--- src/rtl/wishbone_req_master.sv ---
// rtl/wishbone_req_master.sv - single-request Wishbone master with retry, timeout and one-cycle response pulse
//
// Purpose: accepts one read or write from a core, runs it as a classic Wishbone
// cycle, retries on wb_rty_i up to MAX_RETRY times with a one-cycle bus release
// between attempts, aborts after TIMEOUT unanswered ACTIVE cycles per attempt,
// and returns the result as a one-cycle valid_o pulse.
//
// Ports:
//   clk_i, rst_i                      clock, synchronous active-high reset
//   req_i, we_i, addr_i, data_i,      core request; sampled only when ready_o=1
//   sel_i
//   ready_o                           idle, a request on req_i is taken this cycle
//   valid_o, data_o, err_o            response pulse, read data, failure flag
//   wb_cyc_o, wb_stb_o, wb_we_o,      Wishbone master outputs
//   wb_adr_o, wb_dat_o, wb_sel_o
//   wb_tgd_o, wb_tga_o, wb_tgc_o      tags, tied to 0
//   wb_dat_i, wb_tgd_i                slave read data, data tag (ignored)
//   wb_ack_i, wb_err_i, wb_rty_i      slave termination signals

module wishbone_req_master #(
    parameter int unsigned TAGSIZE   = 2,
    parameter int unsigned MAX_RETRY = 3,
    parameter int unsigned TIMEOUT   = 15
) (
    input  logic               clk_i,
    input  logic               rst_i,
    input  logic               req_i,
    input  logic               we_i,
    input  logic [31:0]        addr_i,
    input  logic [31:0]        data_i,
    input  logic [3:0]         sel_i,
    output logic               ready_o,
    output logic               valid_o,
    output logic [31:0]        data_o,
    output logic               err_o,
    input  logic [31:0]        wb_dat_i,
    input  logic [TAGSIZE-1:0] wb_tgd_i,
    output logic [31:0]        wb_dat_o,
    output logic [TAGSIZE-1:0] wb_tgd_o,
    output logic [31:0]        wb_adr_o,
    output logic [TAGSIZE-1:0] wb_tga_o,
    output logic [TAGSIZE-1:0] wb_tgc_o,
    input  logic               wb_ack_i,
    input  logic               wb_err_i,
    input  logic               wb_rty_i,
    output logic               wb_cyc_o,
    output logic               wb_stb_o,
    output logic [3:0]         wb_sel_o,
    output logic               wb_we_o
);

    localparam int RW = (MAX_RETRY < 1) ? 1 : $clog2(MAX_RETRY + 1);
    localparam int WW = (TIMEOUT <= 1) ? 1 : $clog2(TIMEOUT);
    localparam logic [RW-1:0] MAX_RETRY_C = RW'(MAX_RETRY);
    // Last wait count of an attempt; reaching it unanswered ends the request.
    localparam logic [WW-1:0] WAIT_LAST_C = (TIMEOUT <= 1) ? '0 : WW'(TIMEOUT - 1);

    typedef enum logic [1:0] {IDLE, ACTIVE, BACKOFF, RESP} state_t;

    state_t        state_q, state_d;
    logic [RW-1:0] retry_q, retry_d;
    logic [WW-1:0] wait_q, wait_d;
    logic [31:0]   adr_q, adr_d;
    logic [31:0]   dat_q, dat_d;
    logic [3:0]    sel_q, sel_d;
    logic          we_q, we_d;
    logic [31:0]   rdata_q, rdata_d;
    logic          err_q, err_d;
    logic          valid_q, valid_d;

    // Data-in tag carries nothing this master uses.
    logic unused_tgd;
    assign unused_tgd = ^wb_tgd_i;

    always_comb begin
        state_d = state_q;
        retry_d = retry_q;
        wait_d  = wait_q;
        adr_d   = adr_q;
        dat_d   = dat_q;
        sel_d   = sel_q;
        we_d    = we_q;
        rdata_d = rdata_q;
        err_d   = err_q;
        valid_d = 1'b0;

        case (state_q)
            IDLE: begin
                if (req_i) begin
                    adr_d   = addr_i;
                    dat_d   = data_i;
                    sel_d   = sel_i;
                    we_d    = we_i;
                    retry_d = '0;
                    wait_d  = '0;
                    state_d = ACTIVE;
                end
            end
            ACTIVE: begin
                // valid_d/err_d/rdata_d are loaded on the edge into RESP so
                // the response is visible for exactly the RESP cycle.
                if (wb_err_i) begin
                    state_d = RESP;
                    valid_d = 1'b1;
                    err_d   = 1'b1;
                end else if (wb_ack_i) begin
                    state_d = RESP;
                    valid_d = 1'b1;
                    err_d   = 1'b0;
                    if (!we_q) begin
                        rdata_d = wb_dat_i;
                    end
                end else if (wb_rty_i) begin
                    if (retry_q < MAX_RETRY_C) begin
                        retry_d = retry_q + RW'(1);
                        wait_d  = '0;
                        state_d = BACKOFF;
                    end else begin
                        state_d = RESP;
                        valid_d = 1'b1;
                        err_d   = 1'b1;
                    end
                end else if (wait_q == WAIT_LAST_C) begin
                    state_d = RESP;
                    valid_d = 1'b1;
                    err_d   = 1'b1;
                end else begin
                    wait_d = wait_q + WW'(1);
                end
            end
            BACKOFF: begin
                state_d = ACTIVE;
            end
            RESP: begin
                state_d = IDLE;
            end
            default: begin
                state_d = IDLE;
            end
        endcase
    end

    always_ff @(posedge clk_i) begin
        if (rst_i) begin
            state_q <= IDLE;
            retry_q <= '0;
            wait_q  <= '0;
            adr_q   <= '0;
            dat_q   <= '0;
            sel_q   <= '0;
            we_q    <= 1'b0;
            rdata_q <= '0;
            err_q   <= 1'b0;
            valid_q <= 1'b0;
        end else begin
            state_q <= state_d;
            retry_q <= retry_d;
            wait_q  <= wait_d;
            adr_q   <= adr_d;
            dat_q   <= dat_d;
            sel_q   <= sel_d;
            we_q    <= we_d;
            rdata_q <= rdata_d;
            err_q   <= err_d;
            valid_q <= valid_d;
        end
    end

    assign ready_o  = (state_q == IDLE) && !rst_i;
    assign valid_o  = valid_q;
    assign data_o   = rdata_q;
    assign err_o    = err_q;

    assign wb_cyc_o = (state_q == ACTIVE);
    assign wb_stb_o = (state_q == ACTIVE);
    assign wb_we_o  = (state_q == ACTIVE) && we_q;
    assign wb_adr_o = adr_q;
    assign wb_dat_o = dat_q;
    assign wb_sel_o = sel_q;
    assign wb_tgd_o = '0;
    assign wb_tga_o = '0;
    assign wb_tgc_o = '0;

endmodule

--- config.mk ---
export PLATFORM = ihp-sg13g2
export DESIGN_NAME = wishbone_req_master
export DESIGN_NICKNAME = d
export VERILOG_FILES = /design/src/rtl/wishbone_req_master.sv
export SDC_FILE = /design/constraint.sdc
export NUM_CORES = 1
export LEC_CHECK = 0
export ABC_AREA = 0
export BUFFER_PORTS_ARGS = -buffer_cell sg13g2_buf_2
export CELL_PAD_IN_SITES_DETAIL_PLACEMENT = 0
export CELL_PAD_IN_SITES_GLOBAL_PLACEMENT = 1
export CORE_UTILIZATION = 41
export CTS_CLUSTER_DIAMETER = 100
export DETAILED_ROUTE_END_ITERATION = 16
export PLACE_DENSITY_LB_ADDON = 0.1
export SYNTH_ARGS = -nofsm -noshare
export SYNTH_HDL_FRONTEND = slang
export SYNTH_SLANG_ARGS = --single-unit
--- constraint.sdc ---
create_clock -name clk_i -period 2.8 [get_ports clk_i]
set_clock_uncertainty 0.05 [all_clocks]
set_input_delay 0 -clock clk_i [delete_from_list [all_inputs] [get_ports clk_i]]
set_output_delay 0 -clock clk_i [all_outputs]
set_load 0.01 [all_outputs]
==> summary.txt, run 1 <==
Arrival @ worst endpoint -> 1.85 ns
Hold Vio Cnt, Final -> 0
Global-route wire length before repair -> 35,290 um
Final setup vio count -> 0
Number of distinct library cells after synthesis -> 26
Clock latency at the later pin of the worst-skew pair -> 0.29 ns
# hold bufs at CTS -> 111
Pwr Density -> 280.9 mW/mm^2
Register area share after synthesis -> 60.36%
Dpl hpwl -> 17,180 um
Area grow syn2layout -> 58.97%
Worst VDD drop -> 4.893 mV
Fmax -> 0.5813 GHz
Setup TNS -> 0 ns
Mapped Cells -> 516
Htree depth -> 4
Full die area -> 0.03357 sq mm
Cell breakdown of the critical path -> nand2b_2 > nor4_2 > buf_1 > buf_1 > nand2_2 > a21oi_2 > dlygate4sd3_1
Die width -> 183.2 um
Failing checks -> fanout limit
Via Count -> 4,713
Status -> finished with violations
Num CTS Buffers -> 17
CP startpoint -> state_q[1]
Fin nets -> 1,088
Die Y -> 183.2 um
Max Cap Viol -> 0
DRC Markers -> 0
Slew @ Worst Pin -> 0.3014 ns
ANT nets after route -> 0
# diodes -> 0
Most frequent cell on the critical path -> buf_1
CP max-delay cell -> dlygate4sd3_1
Synthesis-stage register bit count -> 111
Critical R2R Launch -> state_q[1]
Routed vias/inst -> 4.819
RSZ-0062 raised after global routing -> false
CP max stage delay -> 0.37 ns
Final wirelength -> 23,060 um
Period Utilization, post-route -> 61.44%
Share of cells above drive strength 1 -> 29.86%
Fin crit period -> 1.720 ns
Routed len/inst -> 23.57 um
Tap Count -> 0
Synthesized cell area -> 0.009008 sq mm
FP Rows -> 38
Pins over their fanout limit -> 1
Resized Gates After CTS -> 0
Iter 0 DRT Violations -> 193
Largest net degree at the start of global routing -> 17
DRT Pass-1 Iters -> 4
Total GRT Usage -> 9.212%
CTS tree -> done
Hold/Removal Path Class -> in -> reg
Crit end category -> flip-flop
Routability Congestion -> 0.5682
Clock sinks -> 111
Slew margin rel. -> 87.98%
Initial antenna violation count -> 0
Vias in the first global route -> 5,089
Warnings from Yosys -> 1
Syn_area_per_cell -> 17.46 sq um
CP Max Fanout -> 7
HP Start -> rst_i
Core ar. -> 0.02124 sq mm
Leak -> 546.2 nW
Seq. cell area -> 0.005438 sq mm
Max Slew Vio Count -> 0
Reg clk slew, reported paths -> 0.03 ns
Critical path launch point type -> flip-flop
Port Buffers -> 212
CTS Root Cell -> buf_8
Total gr overflow -> 0
Fill count -> 1,015
Total Power -> 0.004023 W
Crit Path Class -> reg -> reg
Clock Path Buffers -> 2
Multi-input logic area -> 0.003166 sq mm
Crit path required time -> 2.92 ns
Initial Utilization -> 42.42%
Top Ports -> 221
Post-CTS setup buffers -> 0
## layout by cell type, fill, tap and decap left out, types with 2 or more instances in the layout
| cell type | count |
|---|---|
| o21ai_1 | 3 |
| nand2_1 | 175 |
| tiehi | 111 |
| inv_1 | 5 |
| nor4_1 | 2 |
| dlygate4sd3_1 | 111 |
| tielo | 6 |
| nor2_1 | 10 |
| a21oi_2 | 30 |
| a21oi_1 | 78 |
| buf_16 | 16 |
| nand2_2 | 30 |
| dfrbpq_1 | 111 |
| nor2b_1 | 4 |
| and2_1 | 5 |
| buf_1 | 48 |
| nand3b_1 | 3 |
| a21o_1 | 2 |
| nor3_1 | 7 |
| a22oi_1 | 2 |
| buf_2 | 212 |
## metrics by stage
step	utilization (%)	setup WS [ns]	cells	area, sq um	hold slack, ns
4_1_cts	67.44	1.103	978	14320	0.03289
6_report	67.44	1.080	978	14320	0.02957
5_1_grt	67.44	0.9764	978	14320	0.03189
3_3_place_gp	55.35	1.303	849	11750	0.1174
2_1_floorplan	-	1.738	631	9843	0.03642
3_5_place_dp	55.35	1.256	849	11750	0.1191
## area by class of cell
type | count | area share [%]
clock buffers | 17 | 5.232
clock inverters | 1 | 0.03801
inverters | 5 | 0.2027
multi-input cells | 356 | 22.11
flip-flops and latches | 111 | 37.97
tie cells | 117 | 5.929
repair buffers | 371 | 28.52
## worst max-delay path: cells and delay by family, from the launching register on
kind | cells | cell delay [ns]
AO/OA/AOI/OAI | 1 | 0.06
AND/OR/NAND/NOR | 3 | 0.49
buffers and inverters | 3 | 0.82
flip-flops | 1 | 0.19
## synth_stat cells
library cell / n / area share, %
nor2_1: 10 / 0.81
and2_1: 5 / 0.50
buf_1: 35 / 2.8
nor4_2: 1 / 0.24
a22oi_1: 2 / 0.24
dfrbpq_1: 111 / 60
o21ai_1: 3 / 0.30
buf_8: 3 / 0.79
a21o_1: 2 / 0.28
a21oi_1: 78 / 7.9
nand2b_2: 1 / 0.16
inv_1: 4 / 0.24
xnor2_1: 1 / 0.16
tielo: 1 / 0.081
nand2_1: 175 / 14
tiehi: 1 / 0.081
inv_2: 1 / 0.081
a21oi_2: 30 / 4.8
nor2b_1: 4 / 0.40
nand3b_1: 3 / 0.42
nand3_1: 1 / 0.10
nand2_2: 30 / 3.6
buf_2: 4 / 0.40
nor4_1: 2 / 0.24
nor3_1: 7 / 0.70
a221oi_1: 1 / 0.16
## flip-flops by register name (all words and copies together), names as in the netlist
| signal | count |
|---|---|
| err_o | 1 |
| wait_q | 4 |
| state_q | 2 |
| data_o | 32 |
| wb_adr_o | 32 |
| retry_q | 2 |
| wb_dat_o | 32 |
| valid_o | 1 |
| we_q | 1 |
| wb_sel_o | 4 |
## logic make-up (layout without fill, tap and decap cells)
kind of cell	count (synthesis)	in the layout	share of synthesized area (%)
DFF	111	111	60.36
xor gates and xnor gates	1	1	0.1611
and+or+nand+nor	239	239	21.31
other	2	117	0.1611
buffers and inverters	47	394	4.330
AOI/OAI and AO/OA	116	116	13.68
## per-layer routing
| layer | vias up | routed length, um | track usage [%] |
|---|---|---|---|
| Metal1 | 2565 | - | - |
| Metal5 | - | 0 | 0 |
| Metal4 | 0 | 165 | 0 |
| Metal3 | 54 | 9575 | 13.67 |
| Metal2 | 2094 | 13320 | 24.37 |
## power breakdown
| part | total, W | switching [W] | internal [W] |
|---|---|---|---|
| Sequential | 0.00229 | 0.0000299 | 0.00226 |
| Clock | 0.00129 | 0.000436 | 0.000856 |
| Combinational | 0.000442 | 0.000220 | 0.000222 |
| Total | 0.00402 | 0.000686 | 0.00334 |
## path summary, 6_finish.rpt
kind	slack, ns	cells past startpoint	to
min reg2reg	0.25	2	wb_adr_o[17]
min	0.03	3	state_q[0]
max reg2reg	1.08	7	data_o[2]
max	1.08	7	data_o[2]
Note: power is estimated with default switching activity, not from simulation.
==> inputs of run 2 (changes only) <==
- CORE_UTILIZATION: 41 -> 34
- clock period: 2.8 -> 1.47 ns (I/O delays scaled with it)
==> run 2 against run 1 <==
Compared with the run above: the flow still finishes with violations (fanout limit); critical path depth is 1 lower; register-to-register slack worse by 0.95 ns; clock power is 92% higher; total power is 91% higher; worst setup slack worse by 0.95 ns; maximum frequency is 29% higher; global-route usage is 1.5 points lower; worst hold slack better by 0.16 ns; flip-flop and latch count stayed put; first-iteration DRC count is 1.6% higher; highest routed layer unchanged.
==> summary.txt, run 2 (synthesis gave the netlist of run 1 again) <==
Crit Path Class -> reg -> reg (unchanged)
Largest net degree at the start of global routing -> 17 (unchanged)
Top Ports -> 221 (unchanged)
Routed len/inst -> 22.84 um (was 23.57 um)
Area grow syn2layout -> 60.68% (was 58.97%)
Status -> finished with violations (unchanged)
FP Rows -> 42 (was 38)
CP Max Fanout -> 7 (unchanged)
CP max-delay cell -> dlygate4sd3_1 (unchanged)
Clock latency at the later pin of the worst-skew pair -> 0.30 ns (was 0.29 ns)
Crit path required time -> 1.60 ns (was 2.92 ns)
Reg clk slew, reported paths -> 0.03 ns (about the same)
WHS Path Cells -> 4 (was 3)
Period Utilization, post-route -> 91.01% (was 61.44%)
Critical path launch point type -> flip-flop (unchanged)
DRC Markers -> 0 (unchanged)
Dpl hpwl -> 17,770 um (was 17,180 um)
Vias in the first global route -> 5,057 (was 5,089)
Die Y -> 197.8 um (was 183.2 um)
Fin nets -> 1,098 (was 1,088)
Die width -> 197.8 um (was 183.2 um)
Total GRT Usage -> 7.690% (was 9.212%)
Clock Path Buffers -> 2 (unchanged)
Worst reg-to-reg path cell count -> 6 (was 7)
Tap Count -> 0 (unchanged)
Num CTS Buffers -> 17 (unchanged)
Core ar. -> 0.02576 sq mm (was 0.02124 sq mm)
Full die area -> 0.03912 sq mm (was 0.03357 sq mm)
Pre-CTS setup slack -> 0.2048 ns (was 1.256 ns)
Setup TNS -> 0 ns (unchanged)
Hold/Removal Path Class -> in -> reg (unchanged)
Cell breakdown of the critical path -> nor2_1 > and2_2 > buf_1 > nand2_1 > a21oi_1 > dlygate4sd3_1 (was nand2b_2 > nor4_2 > buf_1 > buf_1 > nand2_2 > a21oi_2 > dlygate4sd3_1)
RSZ-0062 raised after global routing -> false (unchanged)
Slew margin rel. -> 88.64% (was 87.98%)
Iter 0 DRT Violations -> 196 (was 193)
Fin crit period -> 1.338 ns (was 1.720 ns)
Routed vias/inst -> 4.756 (was 4.819)
CTS tree -> done (unchanged)
Fmax -> 0.7475 GHz (was 0.5813 GHz)
# diodes -> 0 (unchanged)
Pwr Density -> 531.5 mW/mm^2 (was 280.9 mW/mm^2)
Global-route wire length before repair -> 34,240 um (was 35,290 um)
Pins over their fanout limit -> 1 (unchanged)
Slew @ Worst Pin -> 0.2848 ns (was 0.3014 ns)
Via Count -> 4,699 (was 4,713)
Most common cell after layout, fill and taps aside -> buf_2 (unchanged)
Max Cap Viol -> 0 (unchanged)
DRT Pass-1 Iters -> 4 (unchanged)
Clock sinks -> 111 (unchanged)
Final WS setup -> 0.1321 ns (was 1.080 ns)
Final wirelength -> 22,560 um (was 23,060 um)
ANT nets after route -> 0 (unchanged)
Share of cells above drive strength 1 -> 30.97% (was 29.86%)
Initial Utilization -> 34.97% (was 42.42%)
CTS Root Cell -> buf_8 (unchanged)
Most frequent cells in the layout -> buf_2 (219), nand2_1 (174), dfrbpq_1 (111), tiehi (111), dlygate4sd3_1 (110) (was buf_2 (212), nand2_1 (175), dfrbpq_1 (111), tiehi (111), dlygate4sd3_1 (111))
Hold Vio Cnt, Final -> 0 (unchanged)
Post-CTS setup buffers -> 0 (unchanged)
Port Buffers -> 212 (unchanged)
Max Slew Vio Count -> 0 (unchanged)
Initial antenna violation count -> 0 (unchanged)
Htree depth -> 4 (unchanged)
Total gr overflow -> 0 (unchanged)
Routability Congestion -> 0.5737 (was 0.5682)
Arrival @ worst endpoint -> 1.47 ns (was 1.85 ns)
Worst VDD drop -> 7.928 mV (was 4.893 mV)
Final setup vio count -> 0 (unchanged)
Leak -> 818.8 nW (was 546.2 nW)
Crit end category -> flip-flop (unchanged)
CP max stage delay -> 0.37 ns (about the same)
Failing checks -> fanout limit (unchanged)
run 2: final timing paths:
| kind | from | end | slack, ns |
|---|---|---|---|
| max | state_q[0] | wb_dat_o[3] | 0.13 |
| min | wb_dat_i[1] | data_o[1] | 0.19 |
| min reg2reg | wb_adr_o[13] | wb_adr_o[13] | 0.25 |
| max reg2reg | state_q[0] | wb_dat_o[3] | 0.13 |
run 2: per-stage QoR:
stage                     power, W  util [%]  instances  area [sq um]  hold WS (ns)
after CTS                 0.007773     56.18        988         14470        0.1687
after detailed placement  0.005081     46.27        860         11920        0.1199
after global placement    0.005068     46.27        860         11920        0.1179
after global routing      0.007955     56.20        988         14480        0.1697
after floorplan           0.004714         -        631          9843       0.03642
final                     0.007693     56.20        988         14480        0.1927
run 2: power breakdown:
| group | total (W) | internal, W | switching, W |
|---|---|---|---|
| combinational | 0.000859 | 0.000447 | 0.000412 |
| sequential | 0.00436 | 0.00430 | 0.0000567 |
| clock | 0.00248 | 0.00163 | 0.000844 |
| total | 0.00769 | 0.00638 | 0.00131 |
run 2: routing by layer:
layer | wire length (um) | global-route usage (%) | vias to the layer above
Metal1 | - | - | 2594
Metal2 | 12310 | 19.13 | 2066
Metal3 | 10020 | 12.33 | 39
Metal4 | 237 | 0 | 0
Metal5 | 0 | 0 | -
run 2: critical path, delay by kind of cell (launching register included):
family          cells  cell delay (ns)
buf+inv             2             0.49
simple gates        3             0.41
compound gates      1             0.07
flops               1             0.20
run 2: final cells by class:
class	instances	area, sq um
clock inverters	1	5.443
tie cells	117	849.1
multi-input cells	356	3172
inverters	5	29.03
flip-flops and latches	111	5438
fillers	1380	11280
clock buffers	17	749.3
repair buffers	381	4233
run 2: what timing repair did:
action,CTS,global route
gates resized for setup,0,2
hold endpoints to repair,109,0
hold buffers,110,0
setup endpoints to repair,0,1
==> inputs of run 3 (changes only) <==
- PLACE_DENSITY: unset -> 0.74
- PLACE_DENSITY_LB_ADDON: 0.1 -> unset
==> run 3 against run 2 <==
Compared with the run above: the flow still finishes with violations (fanout limit); flip-flop and latch count stayed put; maximum frequency is 2.9% lower; sequential power hardly changed; largest cell class unchanged.
==> summary.txt, run 3 (synthesis gave the netlist of run 1 again) <==
Slew margin rel. -> 87.98% (was 88.64%)
Final instance area -> 0.01446 sq mm (was 0.01448 sq mm)
Arrival @ worst endpoint -> 1.51 ns (was 1.47 ns)
Worst VDD drop -> 7.227 mV (was 7.928 mV)
Final setup vio count -> 0 (unchanged)
Core Util, Final -> 56.14% (was 56.20%)
Metal4 Routed Length -> 280 um (was 237 um)
Leak -> 816.6 nW (was 818.8 nW)
FP Rows -> 42 (unchanged)
Net Switching -> 0.001304 W (was 0.001312 W)
Die width -> 197.8 um (unchanged)
Fmax -> 0.7254 GHz (was 0.7475 GHz)
Routed vias/inst -> 4.733 (was 4.756)
Final WS setup -> 0.09150 ns (was 0.1321 ns)
Pre-CTS setup slack -> 0.2264 ns (was 0.2048 ns)
Clock power share -> 32.1% (was 32.2%)
Fin nets -> 1,098 (unchanged)
Clock sinks -> 111 (unchanged)
Placed Area -> 0.01183 sq mm (was 0.01192 sq mm)
Gate power share -> 11.1% (was 11.2%)
Share of cells above drive strength 1 -> 30.97% (unchanged)
Status -> finished with violations (unchanged)
Crit end category -> flip-flop (unchanged)
Seq. cell area -> 0.005438 sq mm (unchanged)
Num CTS Buffers -> 17 (unchanged)
Max Slew Vio Count -> 0 (unchanged)
Sequential share of power -> 56.8% (was 56.6%)
Via Count -> 4,676 (was 4,699)
Fin crit period -> 1.378 ns (was 1.338 ns)
Multi-input logic area -> 0.003172 sq mm (unchanged)
Global-route wire length before repair -> 34,840 um (was 34,240 um)
Die Y -> 197.8 um (unchanged)
Setup TNS -> 0 ns (unchanged)
ANT nets after route -> 0 (unchanged)
Total gr overflow -> 0 (unchanged)
Reg clk slew, reported paths -> 0.03 ns (about the same)
Crit path required time -> 1.60 ns (about the same)
Detail Route Metal3 WL -> 10,460 um (was 10,020 um)
Min Hold Slack -> 0.1936 ns (was 0.1927 ns)
DRC Markers -> 0 (unchanged)
Hold/Removal Path Class -> in -> reg (unchanged)
Area grow syn2layout -> 60.50% (was 60.68%)
Failing checks -> fanout limit (unchanged)
Pint -> 0.006370 W (was 0.006380 W)
Routability Congestion -> 0.5717 (was 0.5737)
Period Utilization, post-route -> 93.78% (was 91.01%)
Htree depth -> 4 (unchanged)
Total GRT Usage -> 7.722% (was 7.690%)
# diodes -> 0 (unchanged)
Sw frac -> 16.99% (was 17.06%)
Max Cap Viol -> 0 (unchanged)
Hold Vio Cnt, Final -> 0 (unchanged)
DRT Metal2 WL -> 12,100 um (was 12,310 um)
Core ar. -> 0.02576 sq mm (unchanged)
Critical path launch point type -> flip-flop (unchanged)
Most frequent cells in the layout -> buf_2 (222), nand2_1 (174), dlygate4sd3_1 (113), dfrbpq_1 (111), tiehi (111) (was buf_2 (219), nand2_1 (174), dfrbpq_1 (111), tiehi (111), dlygate4sd3_1 (110))
Slew @ Worst Pin -> 0.3013 ns (was 0.2848 ns)
CP Max Fanout -> 7 (unchanged)
Cell breakdown of the critical path -> nand2b_2 > nor4_2 > buf_8 > buf_1 > nand2_2 > a21oi_2 > dlygate4sd3_1 (was nor2_1 > and2_2 > buf_1 > nand2_1 > a21oi_1 > dlygate4sd3_1)
Most common cell after layout, fill and taps aside -> buf_2 (unchanged)
Tap Count -> 0 (unchanged)
Top Ports -> 221 (unchanged)
Clock latency at the later pin of the worst-skew pair -> 0.30 ns (about the same)
Initial Utilization -> 34.97% (unchanged)
CTS Root Cell -> buf_8 (unchanged)
Vias in the first global route -> 5,129 (was 5,057)
Fill count -> 1,388 (was 1,380)
Pins over their fanout limit -> 1 (unchanged)
CP max stage delay -> 0.37 ns (about the same)
DRT Pass-1 Iters -> 4 (unchanged)
Full die area -> 0.03912 sq mm (unchanged)
Pwr Density -> 530.8 mW/mm^2 (was 531.5 mW/mm^2)
Routed len/inst -> 23.11 um (was 22.84 um)
Family with the most delay on the worst path -> buffers and inverters (unchanged)
Initial antenna violation count -> 0 (unchanged)
CP max-delay cell -> dlygate4sd3_1 (unchanged)
Port Buffers -> 212 (unchanged)
Crit Path Class -> reg -> reg (unchanged)
Dpl hpwl -> 17,670 um (was 17,770 um)
Final wirelength -> 22,830 um (was 22,560 um)
Largest net degree at the start of global routing -> 17 (unchanged)
Clock Path Buffers -> 2 (unchanged)
Crit path buf inv count -> 3 (was 2)
Iter 0 DRT Violations -> 174 (was 196)
CTS tree -> done (unchanged)
run 3: final timing paths:
check | slack [ns] | startpoint | cells after the start | end
hold reg to reg | 0.25 | wb_sel_o[0] | 2 | wb_sel_o[0]
setup reg to reg | 0.09 | state_q[1] | 7 | data_o[7]
hold / removal | 0.19 | wb_dat_i[25] | 4 | data_o[25]
setup / recovery | 0.09 | state_q[1] | 7 | data_o[7]
run 3: power by group through the flow:
stage          logic, W  registers, W  clock network [W]
4_1_cts        0.000846       0.00436            0.00254
2_1_floorplan  0.000299       0.00442                  0
3_3_place_gp   0.000650       0.00439                  0
6_report       0.000853       0.00436            0.00246
3_5_place_dp   0.000659       0.00440                  0
5_1_grt        0.000939       0.00437            0.00263
run 3: cell type report:
type                       instances  share of cell area, %
inverter                           5                 0.2008
clock inverter                     1                0.03765
multi-input combinational        356                  21.93
tie                              117                  5.873
clock buffer                      17                  5.183
sequential                       111                  37.61
timing repair buffer             381                  29.16
run 3: per-stage QoR:
stage / total power (W) / cells
3_3_place_gp: 0.005040 / 855
2_1_floorplan: 0.004714 / 631
4_1_cts: 0.007749 / 986
5_1_grt: 0.007938 / 988
6_report: 0.007675 / 988
3_5_place_dp: 0.005056 / 855
run 3: worst reg2reg max path, delay by kind of cell (launching register included):
| family | cells | stage delay [ns] |
|---|---|---|
| AND/OR/NAND/NOR | 3 | 0.37 |
| AO/OA/AOI/OAI | 1 | 0.06 |
| buffers and inverters | 3 | 0.60 |
| flip-flops | 1 | 0.19 |
run 3: what timing repair did:
action	in CTS	in global routing
gates resized for setup	0	4
endpoints found under the hold margin	109	0
setup endpoints to repair	0	4
setup buffers	0	2
hold buffers	113	0
run 3: metal layers:
metal	GRT usage, %	part of all wire (%)
Metal3	12.59	46
Metal4	0.2041	1.2
Metal5	0	0
Metal2	18.75	53
